**config.mk**
```make
export PLATFORM = asap7
export DESIGN_NAME = pcap_framer
export DESIGN_NICKNAME = d
export VERILOG_FILES = /design/src/rtl/pcap_framer.sv
export SDC_FILE = /design/constraint.sdc
export NUM_CORES = 1
export LEC_CHECK = 0
export ABC_AREA = 1
export BUFFER_PORTS_ARGS = -buffer_cell BUFx4_ASAP7_75t_R
export CELL_PAD_IN_SITES_DETAIL_PLACEMENT = 0
export CELL_PAD_IN_SITES_GLOBAL_PLACEMENT = 1
export CORE_MARGIN = 1.2
export CORE_UTILIZATION = 51
export CORNER = TC
export CTS_CLUSTER_SIZE = 28
export DETAILED_ROUTE_END_ITERATION = 8
export HOLD_SLACK_MARGIN = 12.0
export PLACE_DENSITY_LB_ADDON = 0.25
export SETUP_SLACK_MARGIN = 50.0
export SLEW_MARGIN = 30
export SYNTH_ARGS = -nofsm -noshare
export SYNTH_HDL_FRONTEND = slang
export SYNTH_SLANG_ARGS = --single-unit
export TNS_END_PERCENT = 20
```
**constraint.sdc**
```tcl
# times in ps, capacitances in fF
create_clock -name clk -period 795 [get_ports clk]
set_input_delay 79.5 -clock clk [delete_from_list [all_inputs] [get_ports clk]]
set_output_delay 79.5 -clock clk [all_outputs]
set_load 10 [all_outputs]
```
**src/rtl/pcap_framer.sv**
```systemverilog
// pcap_framer: wraps each FIFO packet in a 4-word pcap record header and
// streams header plus snap-limited payload as one Avalon-ST packet.
module pcap_framer #(
    parameter int SNAPLEN = 1518,
    parameter int LEN_W   = 16
) (
    input  logic             clk,
    input  logic             reset,
    input  logic             start,
    input  logic [LEN_W-1:0] pkt_len,
    input  logic [31:0]      ts_sec,
    input  logic [31:0]      ts_usec,
    output logic             busy,
    output logic             done,
    input  logic [31:0]      fifo_q,
    input  logic             fifo_empty,
    output logic             fifo_rdreq,
    output logic [31:0]      st_data,
    output logic             st_valid,
    input  logic             st_ready,
    output logic             st_sop,
    output logic             st_eop,
    output logic [1:0]       st_empty
);

    localparam int CW = LEN_W - 1;
    localparam logic [LEN_W-1:0] SNAP = LEN_W'(SNAPLEN);

    typedef enum logic [2:0] {
        S_IDLE,
        S_HDR,
        S_PAY,
        S_DROP,
        S_FIN
    } state_t;

    state_t state, state_nx;

    logic [31:0]      sec_q, usec_q;
    logic [LEN_W-1:0] len_q, incl_q;
    logic [CW-1:0]    inc_q, drop_q;
    logic [CW-1:0]    wcnt_q, dcnt_q;
    logic [1:0]       hcnt_q;

    logic [LEN_W-1:0] incl_c;
    logic [CW-1:0]    inc_c, tot_c, drop_c;

    // word counts are ceil(bytes/4)
    assign incl_c = (pkt_len > SNAP) ? SNAP : pkt_len;
    assign inc_c  = {1'b0, incl_c[LEN_W-1:2]} + CW'(|incl_c[1:0]);
    assign tot_c  = {1'b0, pkt_len[LEN_W-1:2]} + CW'(|pkt_len[1:0]);
    assign drop_c = tot_c - inc_c;

    logic        load;
    logic        last_w, last_d;
    logic [1:0]  pad;
    logic [31:0] hdr_w;

    assign load   = !st_valid || st_ready;
    assign last_w = (wcnt_q == inc_q - CW'(1));
    assign last_d = (dcnt_q == drop_q - CW'(1));
    assign pad    = 2'd0 - incl_q[1:0];
    assign busy   = (state != S_IDLE);

    always_comb begin
        hdr_w = sec_q;
        unique case (hcnt_q)
            2'd0:    hdr_w = sec_q;
            2'd1:    hdr_w = usec_q;
            2'd2:    hdr_w = 32'(incl_q);
            default: hdr_w = 32'(len_q);
        endcase
    end

    logic        ld, nv, ns, ne;
    logic [31:0] nd;
    logic [1:0]  nm;
    logic        hinc, winc, dinc, fin;

    always_comb begin
        state_nx   = state;
        fifo_rdreq = 1'b0;
        ld         = 1'b0;
        nv         = 1'b0;
        ns         = 1'b0;
        ne         = 1'b0;
        nd         = '0;
        nm         = '0;
        hinc       = 1'b0;
        winc       = 1'b0;
        dinc       = 1'b0;
        fin        = 1'b0;
        unique case (state)
            S_IDLE: begin
                if (start) state_nx = S_HDR;
            end
            S_HDR: begin
                ld = load;
                if (load) begin
                    nv   = 1'b1;
                    nd   = hdr_w;
                    ns   = (hcnt_q == 2'd0);
                    ne   = (hcnt_q == 2'd3) && (inc_q == '0);
                    hinc = 1'b1;
                    if (hcnt_q == 2'd3) begin
                        if (inc_q != '0)       state_nx = S_PAY;
                        else if (drop_q != '0) state_nx = S_DROP;
                        else                   state_nx = S_FIN;
                    end
                end
            end
            S_PAY: begin
                // an empty FIFO on a load drains the register into a bubble
                ld = load;
                if (load && !fifo_empty) begin
                    fifo_rdreq = 1'b1;
                    nv         = 1'b1;
                    nd         = fifo_q;
                    ne         = last_w;
                    nm         = last_w ? pad : 2'd0;
                    winc       = 1'b1;
                    if (last_w) state_nx = (drop_q != '0) ? S_DROP : S_FIN;
                end
            end
            S_DROP: begin
                ld = load;
                if (!fifo_empty) begin
                    fifo_rdreq = 1'b1;
                    dinc       = 1'b1;
                    if (last_d) state_nx = S_FIN;
                end
            end
            S_FIN: begin
                ld = load;
                if (load) begin
                    fin      = 1'b1;
                    state_nx = S_IDLE;
                end
            end
            default: state_nx = S_IDLE;
        endcase
    end

    always_ff @(posedge clk or negedge reset) begin
        if (!reset) begin
            state <= S_IDLE;
            done  <= 1'b0;
        end else begin
            state <= state_nx;
            done  <= fin;
        end
    end

    always_ff @(posedge clk or negedge reset) begin
        if (!reset) begin
            sec_q  <= '0;
            usec_q <= '0;
            len_q  <= '0;
            incl_q <= '0;
            inc_q  <= '0;
            drop_q <= '0;
            hcnt_q <= '0;
            wcnt_q <= '0;
            dcnt_q <= '0;
        end else begin
            if (state == S_IDLE && start) begin
                sec_q  <= ts_sec;
                usec_q <= ts_usec;
                len_q  <= pkt_len;
                incl_q <= incl_c;
                inc_q  <= inc_c;
                drop_q <= drop_c;
                hcnt_q <= '0;
                wcnt_q <= '0;
                dcnt_q <= '0;
            end
            if (hinc) hcnt_q <= hcnt_q + 2'd1;
            if (winc) wcnt_q <= wcnt_q + CW'(1);
            if (dinc) dcnt_q <= dcnt_q + CW'(1);
        end
    end

    // output register; data fields only move on a real beat
    always_ff @(posedge clk or negedge reset) begin
        if (!reset) begin
            st_valid <= 1'b0;
            st_data  <= '0;
            st_sop   <= 1'b0;
            st_eop   <= 1'b0;
            st_empty <= '0;
        end else if (ld) begin
            st_valid <= nv;
            if (nv) begin
                st_data  <= nd;
                st_sop   <= ns;
                st_eop   <= ne;
                st_empty <= nm;
            end
        end
    end

endmodule

```
# Yosys cells after proc, flatten, opt, wreduce, memory -nomap -nowiden
# Index checks and enable logic that the tools add are counted.
# word_totals
regBits	199
inputBits	117
output_inout_bits	40
wordCells	102
# classes
n_addsub	9
magnitude_cmp	1
n_eq_ne	17
muxes	39
reduce_logical	20
# ops
operator	count
one-hot mux 32 bit (3 select lines)	1
2-to-1 mux 32 bit	2
one-hot mux 32 bit (2 select lines)	1
2-to-1 mux 15 bit	3
adder 14 x 1 -> 15 bit	2
adder 15 x 1 -> 15 bit (second input constant)	2
== test 15 bit	2
2-to-1 mux 3 bit	10
nonzero test 15 bit	2
subtractor 15 x 1 -> 15 bit (second input constant)	2
> comparator 16 x 11 -> 1 bit (second input constant)	1
2-to-1 mux 16 bit	1
!= test 2 bit (second input constant)	8
zero test 15 bit	1
one-hot mux 3 bit (5 select lines)	1
subtractor 15 bit	1
2-to-1 mux 1 bit	12
2-to-1 mux 2 bit	5
AND reduction 8 bit	1
== test 3 x 2 -> 1 bit (second input constant)	2
one-hot mux 1 bit (2 select lines)	3
nonzero test 2 bit	3
== test 2 bit (second input constant)	2
OR reduction 2 bit	2
13 further kinds	16

# Longest topological paths before layout
# Gate-level depths: netlist of run 1.
# logic_depth
depth_word	6
mapped_depth	18
mapped_depth_nobuf	17

# Worst setup path after synthesis of run 1
# No wires, ideal clock.
# synth_path
path_type	in2reg
start	input port pkt_len[6]
end	register drop_q[9]
setup_time_ps	18.8
t_arrival_ps	410.6
required_time_ps	776.2
setup_slack_ps	365.6
cell_stages	16
n_path_buf	2
path_cell_list	BUFx6f > NAND2x2 > NOR2x2 > NAND2x2 > NOR2x2 > NOR2x2 > NOR2x2 > BUFx12f > AOI21x1 > NOR2x1 > NAND3x1 > AOI21x1 > XOR2x1 > OAI21x1 > XOR2x1 > AO21x2
# synth_between
elab_chain_len	5
word_cells_on_any_way	6
cone_classes	add/sub (3); order compare (1); mux (1); reduce/logical (1)
# synth_rtl
item	line_no	text
start: declaration	10	input logic [LEN_W-1:0] pkt_len,
> comparator 16 x 11 -> 1 bit	49	assign incl_c = (pkt_len > SNAP) ? SNAP : pkt_len;
2-to-1 mux 16 bit	49	
OR reduction 2 bit	50	assign inc_c = {1'b0, incl_c[LEN_W-1:2]} + CW'(|incl_c[1:0]);
adder 14 x 1 -> 15 bit	50	
subtractor 15 bit (*)	52	assign drop_c = tot_c - inc_c;
end signal: assignment	172	drop_q <= drop_c;
end: declaration	41	logic [CW-1:0] inc_q, drop_q;
# Every way passes the cells marked *; elsewhere a longest branch is shown, timed or not.
# A chain may end at the register's enable or synchronous reset.

# Worst setup path in the final report of run 1
# layout_path
start	register state[1]
end	register st_data[16]
# layout_between
elab_chain_len	4
word_cells_on_any_way	9
cone_classes	eq/ne (4); mux (3); reduce/logical (2)
# layout_rtl
item	line_no	text
start: declaration	37	state_t state, state_nx;
start signal: assignment	149	state <= state_nx;
== test 3 bit, or another cell as far along	93	unique case (state)
OR reduction 4 bit (no source line)	-	
2-to-1 mux 1 bit	93	
AND reduction 2 bit (no source line)	-	
end signal: assignment	194	st_data <= nd;
end: declaration	18	output logic [31:0] st_data,
# Parallel ways exist; a longest one is shown, timed or not.

==> results.sh, run 1 <==
export IMPL_status="finished clean"
export IMPL_async_reset_ff_frac=1.000
export IMPL_worstPathRequired_ps=873
export IMPL_die_area_sq_um=405.7
export IMPL_total_power_uw=1354
export IMPL_rsz0062_at_grt="false"
export IMPL_synthesis_area_sq_um=160.6
export IMPL_cp_depth=7
export IMPL_synth_area_leaders="DFFASRHQNx1, AO21x1, INVx1, AND3x1, NOR2x1"
export IMPL_io_buffers=156
export IMPL_critPathMaxFanout=49
export IMPL_drv_cap=0
export IMPL_avgSynthCellArea_sq_um=0.1369
export IMPL_cts_sinks=187
export IMPL_wl_um=3590
export IMPL_placed_cell_area_sq_um=183.8
export IMPL_drive_gt1_frac=0.2127
export IMPL_ir_drop_mv=2.842
export IMPL_path_cells="INVx1 -> AND3x1 -> AND2x2 -> NOR2x1 -> BUFx3 -> AO221x1 -> OA22x2"
export IMPL_die_x_um=20.14
export IMPL_fp_coreArea_sq_um=309.9
export IMPL_cts_made_buffers=17
export IMPL_yosys_area_top_type_share=0.4415
export IMPL_drc=0
export IMPL_reg2reg_depth=7
export IMPL_yosysMostFrequentCell="INVx1"
export IMPL_setup_viol=0
export IMPL_hold_violations=0
export IMPL_arrival_ps=576
export IMPL_root_buffer="BUFx4"
export IMPL_dp_hpwl_um=2570
export IMPL_start_kind="flip-flop"
export IMPL_vias=11730
export IMPL_skew_ps=6.539
export IMPL_report_final_slew_viol_count=0
export IMPL_antenna_left=0
export IMPL_start_util=0.5181
export IMPL_diodes=0
export IMPL_hold_class="input pin to flip-flop"
export IMPL_gp_congestion=0.5452
export IMPL_power_leakage_uw=0.1326
export IMPL_cts_tree="built"
export IMPL_p_per_area_nw_per_um2=7051
export IMPL_syn_inst=1173
export IMPL_die_height_um=20.14
export IMPL_path_buf_inv=2
export IMPL_viasPerCell=7.195
export IMPL_holdWs_ps=18.35
export IMPL_critical_path_max_stage_delay_ps=104
export IMPL_yosysSeqAreaShare=0.4415
export IMPL_htree_levels=4
export IMPL_wl_per_cell_um=2.202
export IMPL_postSynthRegisterBits=187
export IMPL_synth_flop_cell="DFFASRHQNx1"
export IMPL_whs_path_depth=3
export IMPL_worst_pin_slew_ps=209.9
export IMPL_synthToLayoutAreaGrowth_pct=19.62
export IMPL_clk_pin_slew_ps=19
export IMPL_period_share=0.6265
export IMPL_grt_max_degree=126
export IMPL_cpMaxStageDelayCell="NOR2x1"
export IMPL_cts_buffer_depth=2
export IMPL_ys_types=39
export IMPL_fmax_mhz=2008
export IMPL_grt_usage=0.1074
export IMPL_dr_first_iter_drc_count=331
export IMPL_grt_pass1_vias=10520
export IMPL_clk_latency_ps=87
export IMPL_end_kind="flip-flop"
export IMPL_dpl_cell_count=1585
export IMPL_fin_area_sq_um=192.1
export IMPL_synth_top_area_cell="DFFASRHQNx1"
export IMPL_grt_overflow_total=0
export IMPL_synth_top_cells_by_count="INVx1, DFFASRHQNx1, AO21x1"
export IMPL_grt_pass1_wl_um=5645
export IMPL_instances_no_fill=1630
export IMPL_io_pins=157
export IMPL_cts_repair_resized=0
export IMPL_ys_warn_count=1
export IMPL_min_period_ps=498.0
export IMPL_slew_headroom=0.3439
export IMPL_nets=1604
export IMPL_setup_tns_ps=0
export IMPL_n_fill_cell=1686
export IMPL_rows=65
export IMPL_critPathTopFamily="simple AND/OR/NAND/NOR gates"
export IMPL_critPathKind="flip-flop to flip-flop"
export IMPL_firstDrtPassIters=4
## worst min-delay path: cells and delay by family
family,cells,cell delay [ps]
buffers and inverters,1,23
AO/OA/AOI/OAI,2,17
## metal layers
metal  up-vias  share of wire  GRT usage  routed length (um)
M6           0        0.00028          0                   1
M1        4348              -          -                   -
M2        6518           0.37     0.2626                1345
M4         100           0.10    0.02338                 372
M3         760           0.49     0.2146                1755
M7           -              0          0                   0
M5           2          0.032    0.02573                 116
## path summary, 6_finish.rpt
check	slack, ps	start	end
max	297	state[1]$_DFFE_PN0P_	st_data[16]$_DFFE_PN0P_
min	18	pkt_len[13]	drop_q[11]$_DFFE_PN0P_
max reg2reg	297	state[1]$_DFFE_PN0P_	st_data[16]$_DFFE_PN0P_
min reg2reg	57	inc_q[6]$_DFFE_PN0P_	inc_q[6]$_DFFE_PN0P_
max in group asynchronous	539	reset	dcnt_q[1]$_DFFE_PN0P_
min in group asynchronous	27	reset	st_data[22]$_DFFE_PN0P_
## registers in the layout, summed over array words and instances, names as in the netlist
name and cells:
sec_q 32, st_data 32, usec_q 32, len_q 16
dcnt_q 15, wcnt_q 15, drop_q 14, incl_q 11
inc_q 9, state 3, hcnt_q 2, st_empty 2
done 1, st_eop 1, st_sop 1, st_valid 1
## metrics by stage
step                worst slack [ps]    util
floorplan                      365.6       -
global placement               268.5  0.5930
detailed placement             260.6  0.5930
CTS                            297.8  0.6146
global route                   274.1  0.6198
finish                         297.0  0.6198
## kinds of logic after synthesis
logic type | synth area share
xor+xnor | 0.03514
compound gates | 0.2289
buf+inv | 0.09207
flops | 0.4415
other cells | 0.0002724
simple gates | 0.2021
## final cells by class
class                           instances  area, sq um  share of cell area
Multi-Input combinational cell        701        74.85              0.3897
Sequential cell                       187        70.89              0.3691
Timing Repair Buffer                  174        18.11             0.09428
Inverter                              219        9.637             0.05017
Tie cell                              187        8.179             0.04258
Tap cell                              130        3.791             0.01974
Clock buffer                           19        3.776             0.01966
Clock inverter                         13        2.843             0.01480
## where the power goes
part	internal [uW]	switching [uW]	leakage, uW
Clock	112	124	0.00787
Sequential	392	70.2	0.0309
Combinational	269	388	0.0938
## placed cells by master (no fill, tap or decap), types with 4 or more instances in the layout
cell type | synthesis | layout
OA22x2 | 5 | 5
AO22x1 | 7 | 7
BUFx4 | 0 | 156
AO21x1 | 138 | 138
NOR2x1 | 88 | 88
OR3x1 | 10 | 10
NAND3x2 | 5 | 5
INVx1 | 218 | 217
BUFx3 | 3 | 4
NOR2x2 | 10 | 10
NAND2x1 | 66 | 66
AO221x1 | 36 | 36
NAND2x2 | 4 | 4
OAI21x1 | 33 | 33
DFFASRHQNx1 | 187 | 187
BUFx2 | 58 | 11
OAI22x1 | 6 | 6
OA21x2 | 15 | 15
NOR3x1 | 7 | 7
OA211x2 | 11 | 11
NAND3x1 | 17 | 17
AOI21x1 | 35 | 35
AO32x1 | 42 | 42
AND3x1 | 91 | 91
AOI22x1 | 8 | 8
BUFx10 | 0 | 18
XOR2x2 | 30 | 30
TIEHIx1 | 1 | 187
AND2x2 | 24 | 24
## what timing repair did
action | CTS | global route
setup endpoints to repair | 0 | 0
hold buffers | 1 | 10
setup buffers | 0 | 0
hold endpoints to repair | 11 | 11
Power figures use the tool's default switching activity.
==> run 2: changes to the inputs <==
- ABC_AREA: 1 -> 0
- CORE_UTILIZATION: 51 -> 43
- clock period: 795 -> 410 ps (I/O delays scaled with it)
==> run 2 against run 1 <==
Effect of this change: worst setup slack got worse by 250 ps; die area rose by 11%; clock skew rose by 5.2 ps; largest power group unchanged; highest routed layer is now M5.
==> results.sh, run 2 <==
export IMPL_status="finished clean"
export IMPL_place_ws_ps=30.18
export IMPL_vias=12620
export IMPL_min_period_ps=366.3
export IMPL_postSynthRegisterBits=187
export IMPL_swShare=0.3921
export IMPL_skew_ps=11.78
export IMPL_reg_top3="sec_q x32, st_data x32, usec_q x32"
export IMPL_period_share=0.8935
export IMPL_start_kind="flip-flop"
export IMPL_io_buffers=156
export IMPL_syn_inst=1033
export IMPL_yosysSeqAreaShare=0.4650
export IMPL_report_final_slew_viol_count=0
export IMPL_drv_cap=0
export IMPL_end_kind="flip-flop"
export IMPL_viasPerCell=6.782
export IMPL_wl_per_cell_um=2.015
export IMPL_synth_area_leaders="DFFASRHQNx1, AO21x1, NOR2x1, OAI21x1, XNOR2x2"
export IMPL_htree_levels=4
export IMPL_setup_tns_ps=0
export IMPL_cts_sinks=187
export IMPL_die_area_sq_um=450.7
export IMPL_grt_pass1_wl_um=5897
export IMPL_async_reset_ff_frac=1.000
export IMPL_final_cell_mix="BUFx2, DFFASRHQNx1, TIEHIx1"
export IMPL_grt_overflow_total=0
export IMPL_firstDrtPassIters=4
export IMPL_start_util=0.4367
export IMPL_worst_pin_slew_ps=138.4
export IMPL_die_height_um=21.23
export IMPL_critPathKind="flip-flop to flip-flop"
export IMPL_fp_coreArea_sq_um=349.1
export IMPL_synthToLayoutAreaGrowth_pct=39.35
export IMPL_rows=69
export IMPL_ir_drop_mv=4.018
export IMPL_root_buffer="BUFx4"
export IMPL_p_seq_frac=0.345
export IMPL_ys_types=43
export IMPL_cts_buffer_depth=2
export IMPL_arrival_ps=434
export IMPL_p_sw_uw=1157
export IMPL_die_x_um=21.23
export IMPL_diodes=0
export IMPL_comb_power_share=0.504
export IMPL_dp_hpwl_um=2594
export IMPL_avgSynthCellArea_sq_um=0.1476
export IMPL_io_pins=157
export IMPL_ys_warn_count=1
export IMPL_setup_viol=0
export IMPL_power_internal_uw=1794
export IMPL_clk_latency_ps=94
export IMPL_synthesis_area_sq_um=152.5
export IMPL_route_layer_m2_wl_um=1440
export IMPL_p_per_area_nw_per_um2=13890
export IMPL_nets=1827
export IMPL_antenna_left=0
export IMPL_dr_first_iter_drc_count=298
export IMPL_power_leakage_uw=0.1590
export IMPL_instances_no_fill=1861
export IMPL_final_common_cell="BUFx2"
export IMPL_worstPathRequired_ps=478
export IMPL_drc=0
export IMPL_gp_congestion=0.5537
export IMPL_dpl_cell_count=1505
export IMPL_route_m4_wl_um=359
export IMPL_grt_max_degree=67
export IMPL_cts_made_buffers=17
export IMPL_slew_headroom=0.5676
export IMPL_wl_um=3749
export IMPL_drive_gt1_frac=0.4330
export IMPL_fmax_mhz=2730
export IMPL_critPathMaxFanout=5
export IMPL_cts_tree="built"
export IMPL_grt_usage=0.1004
export IMPL_top_layer_used="M5"
export IMPL_yosys_area_top_type_share=0.4650
export IMPL_worst_slack_ps=43.67
export IMPL_m3_length_um=1839
export IMPL_clk_pin_slew_ps=19
export IMPL_synth_top_area_cell="DFFASRHQNx1"
export IMPL_grt_pass1_vias=11610
export IMPL_rsz0062_at_grt="true"
export IMPL_yosysMostFrequentCell="DFFASRHQNx1"
export IMPL_pwr_share_clk=0.151
export IMPL_synth_top_cells_by_count="DFFASRHQNx1, AO21x1, NOR2x1"
export IMPL_synth_flop_cell="DFFASRHQNx1"
export IMPL_hold_violations=0
export IMPL_hold_class="input pin to flip-flop"
==> run 2: cell count changes in the layout (fill, tap and decap cells not counted), moves of 25 or more <==
cell	before	now
BUFx2	11	302
INVx1	217	96
AND3x1	91	30
BUFx3	4	61
AO32x1	42	5
OR3x1	10	39
OA21x2	15	41
XNOR2x2	3	28
==> run 2: power by group through the flow <==
stage / clock, uW / sequential, uW / combinational, uW
floorplan: 0 / 1010 / 1110
global placement: 0 / 1030 / 1360
detailed placement: 0 / 1030 / 1370
CTS: 453 / 1020 / 1460
global route: 467 / 1030 / 1550
finish: 447 / 1020 / 1490
==> run 2: cell families (layout without fill, tap and decap cells) <==
logic type / after synthesis / in the layout / synth area share
simple gates: 325 / 325 / 0.1969
buf+inv: 158 / 662 / 0.05786
xor+xnor: 43 / 43 / 0.04533
compound gates: 319 / 319 / 0.2347
flops: 187 / 187 / 0.4650
other cells: 1 / 187 / 0.0002869
==> run 2: per-layer routing <==
| layer | track usage | up-vias |
|---|---|---|
| M1 | - | 4763 |
| M2 | 0.2374 | 7000 |
| M3 | 0.1988 | 738 |
| M4 | 0.02918 | 120 |
| M5 | 0.02643 | 0 |
| M6 | 0 | 0 |
| M7 | 0 | - |
==> run 2: repair_timing <==
item / 4_1_cts / 5_1_grt
pin swaps: 5 / 5
resized for setup: 3 / 0
endpoints found under the hold margin: 244 / 14
setup endpoints to repair: 14 / 81
setup buffers: 13 / 9
hold buffers: 288 / 14
==> run 2: stage by stage <==
stage / hold slack, ps / power, uW / util / cell area [sq um]
6_report: 15.34 / 2951 / 0.6086 / 212.5
5_1_grt: 12.03 / 3047 / 0.6086 / 212.5
4_1_cts: 12.16 / 2936 / 0.6031 / 210.5
3_5_place_dp: 45.41 / 2404 / 0.5214 / 182.0
3_3_place_gp: 57.17 / 2393 / 0.5192 / 181.2
2_1_floorplan: 19.84 / 2125 / - / 160.8
==> run 2: area by class of cell <==
class	count	area, sq um
Tie cell	187	8.179
Sequential cell	187	70.89
Fill cell	1695	136.6
Tap cell	138	4.024
Timing Repair Buffer	534	46.00
Inverter	96	4.199
Clock buffer	21	4.155
Multi-Input combinational cell	687	72.97
Clock inverter	11	2.041
==> run 2: critical path, stage by stage, from the launching register on <==
cell and delay (ps):
DFFASRHQNx1 66, AND5x2 50, AND4x1 40, XNOR2x2 38, AO221x1 31, OR5x1 45, OA31x2 33, OR3x1 33
OAI21x1 9
==> run 2: path summary, 6_finish.rpt <==
path / slack, ps / depth (start not counted) / end / from
setup / recovery: 44 / 8 / state[2]$_DFFE_PN0P_ / drop_q[0]$_DFFE_PN0P_
hold / removal: 15 / 4 / len_q[8]$_DFFE_PN0P_ / pkt_len[8]
setup reg to reg: 44 / 8 / state[2]$_DFFE_PN0P_ / drop_q[0]$_DFFE_PN0P_
hold reg to reg: 52 / 1 / st_data[30]$_DFFE_PN0P_ / sec_q[30]$_DFFE_PN0P_
max in group asynchronous: 179 / 8 / st_data[14]$_DFFE_PN0P_ / reset
min in group asynchronous: 20 / 5 / inc_q[4]$_DFFE_PN0P_ / reset
==> run 3: changes to the inputs <==
- ABC_AREA: 0 -> 1
==> run 3 against run 2 <==
Effect of this change: sequential share of layout area up 0.17 points; clock skew down 5.3 ps; worst setup slack got worse by 24 ps; non-clock buffer count is 102 lower; flip-flop and latch count is the same; combinational power down 6%; critical path depth is 4 higher; global-route usage up 0.18 points; hold slack improved by 2.9 ps; clock power down 4.5%.
==> results.sh, run 3 (synthesis results as in run 1) <==
export IMPL_status="finished clean"
export IMPL_report_final_slew_viol_count=0
export IMPL_die_x_um=21.72
export IMPL_drv_cap=0
export IMPL_io_pins=157
export IMPL_p_per_area_nw_per_um2=12810
export IMPL_root_buffer="BUFx4"
export IMPL_reg_top3="sec_q x32, st_data x32, usec_q x32"
export IMPL_final_cell_mix="INVx1, BUFx2, DFFASRHQNx1, TIEHIx1, BUFx4"
export IMPL_setup_tns_ps=0
export IMPL_setup_viol=0
export IMPL_viasPerCell=6.852
export IMPL_hold_violations=0
export IMPL_cpMostUsedCell="NAND3x2"
export IMPL_grt_max_degree=72
export IMPL_start_kind="flip-flop"
export IMPL_place_ws_ps=-9.000
export IMPL_io_buffers=156
export IMPL_nets=1862
export IMPL_drc=0
export IMPL_end_kind="flip-flop"
export IMPL_hold_class="input pin to flip-flop"
export IMPL_rows=71
export IMPL_vias=13010
export IMPL_placed_cell_area_sq_um=189.7
export IMPL_grt_pass1_vias=11720
export IMPL_die_area_sq_um=471.9
export IMPL_final_common_cell="INVx1"
export IMPL_slew_headroom=0.4899
export IMPL_skew_ps=6.510
export IMPL_cts_made_buffers=17
export IMPL_arrival_ps=456
export IMPL_synthToLayoutAreaGrowth_pct=31.65
export IMPL_antenna_left=0
export IMPL_path_cells="NAND3x2 -> NOR3x2 -> NAND3x2 -> NOR3x2 -> NAND3x2 -> NOR2x2 -> XOR2x2 -> XOR2x2 -> OAI21x1 -> OAI21x1 -> NAND3x1 -> NAND2x1"
export IMPL_critical_path_max_stage_delay_ps=72
export IMPL_holdWs_ps=18.23
export IMPL_n_fill_cell=1991
export IMPL_ir_drop_mv=4.008
export IMPL_critPathMaxFanout=4
export IMPL_fp_coreArea_sq_um=369.6
export IMPL_critPathKind="flip-flop to flip-flop"
export IMPL_grt_pass1_wl_um=6251
export IMPL_cpMaxStageDelayCell="DFFASRHQNx1"
export IMPL_drive_gt1_frac=0.3318
export IMPL_critPathTopFamily="simple AND/OR/NAND/NOR gates"
export IMPL_worst_slack_ps=19.80
export IMPL_htree_levels=4
export IMPL_wl_um=4006
export IMPL_worstPathRequired_ps=475
export IMPL_firstDrtPassIters=4
export IMPL_worst_pin_slew_ps=163.2
export IMPL_regToRegSetupSlack_ps=20
export IMPL_cts_sinks=187
export IMPL_cts_tree="built"
export IMPL_path_buf_inv=0
export IMPL_final_util=0.5720
export IMPL_clk_pin_slew_ps=18
export IMPL_dr_first_iter_drc_count=439
export IMPL_wl_per_cell_um=2.110
export IMPL_grt_overflow_total=0
export IMPL_period_share=0.9517
export IMPL_grt_usage=0.1022
export IMPL_gp_congestion=0.5631
export IMPL_clk_latency_ps=88
export IMPL_cts_buffer_depth=2
export IMPL_diodes=0
export IMPL_power_leakage_uw=0.1553
export IMPL_min_period_ps=390.2
export IMPL_fin_area_sq_um=211.4
export IMPL_start_util=0.4345
export IMPL_rsz0062_at_grt="true"
export IMPL_fmax_mhz=2563
export IMPL_die_height_um=21.72
export IMPL_dp_hpwl_um=2873
==> run 3: changes by cell type in the layout (fill, tap and decap cells not counted), sizes merged, moves of 14 or more <==
cell | before | now
AOI21 | 15 | 35
XOR2 | 14 | 32
BUF | 555 | 454
NAND2 | 48 | 70
NAND3 | 3 | 22
NOR2 | 112 | 98
OA222 | 19 | 0
AND3 | 30 | 91
AO221 | 19 | 36
OR3 | 40 | 10
INV | 103 | 226
AO32 | 5 | 42
XNOR2 | 29 | 3
OA21 | 41 | 15
==> run 3: what timing repair did <==
item                                    in CTS  in global routing
hold buffers                               190                 19
endpoints found under the hold margin      168                 41
endpoints found under the setup margin      16                 31
setup buffers                                3                  4
pin swaps                                    2                  8
==> run 3: metal layers <==
| metal | GRT usage | wire length [um] |
|---|---|---|
| M2 | 0.2444 | 1526 |
| M3 | 0.2069 | 1987 |
| M4 | 0.02099 | 358 |
| M5 | 0.02615 | 133 |
| M6 | 0 | 0 |
| M7 | 0 | 0 |
==> run 3: stage by stage <==
step	total power, uW	std cells
2_1_floorplan	1969	1359
4_1_cts	2707	1876
5_1_grt	2803	1899
3_5_place_dp	2233	1652
3_3_place_gp	2223	1652
6_report	2709	1899
==> run 3: worst min-delay path, delay by kind of cell <==
family                 cells  cell delay (ps)
buffers and inverters      3               61
AO/OA/AOI/OAI              2               17
==> run 3: cell type report <==
class	instances	area [sq um]	share of cell area
Inverter	219	9.652	0.04566
Tie cell	187	8.179	0.03869
Multi-Input combinational cell	701	75.44	0.3569
Sequential cell	187	70.89	0.3353
Clock buffer	22	4.068	0.01924
Clock inverter	9	1.371	0.006483
Tap cell	142	4.141	0.01959
Timing Repair Buffer	432	37.66	0.1782
==> run 3: power by group <==
group          internal, uW  total [uW]  leakage (uW)  switching (uW)
Sequential              762         882        0.0309             120
Clock                   215         427       0.00716             212
Combinational           593        1400         0.117             807
==> run 3: path summary, 6_finish.rpt <==
| kind | start | endpoint | cells after the start |
|---|---|---|---|
| max in group asynchronous | reset | st_data[22]$_DFFE_PN0P_ | 5 |
| min reg2reg | len_q[7]$_DFFE_PN0P_ | len_q[7]$_DFFE_PN0P_ | 1 |
| max | drop_q[1]$_DFFE_PN0P_ | state[1]$_DFFE_PN0P_ | 12 |
| min in group asynchronous | reset | incl_q[7]$_DFFE_PN0P_ | 5 |
| max reg2reg | drop_q[1]$_DFFE_PN0P_ | state[1]$_DFFE_PN0P_ | 12 |
| min | pkt_len[14] | drop_q[12]$_DFFE_PN0P_ | 5 |
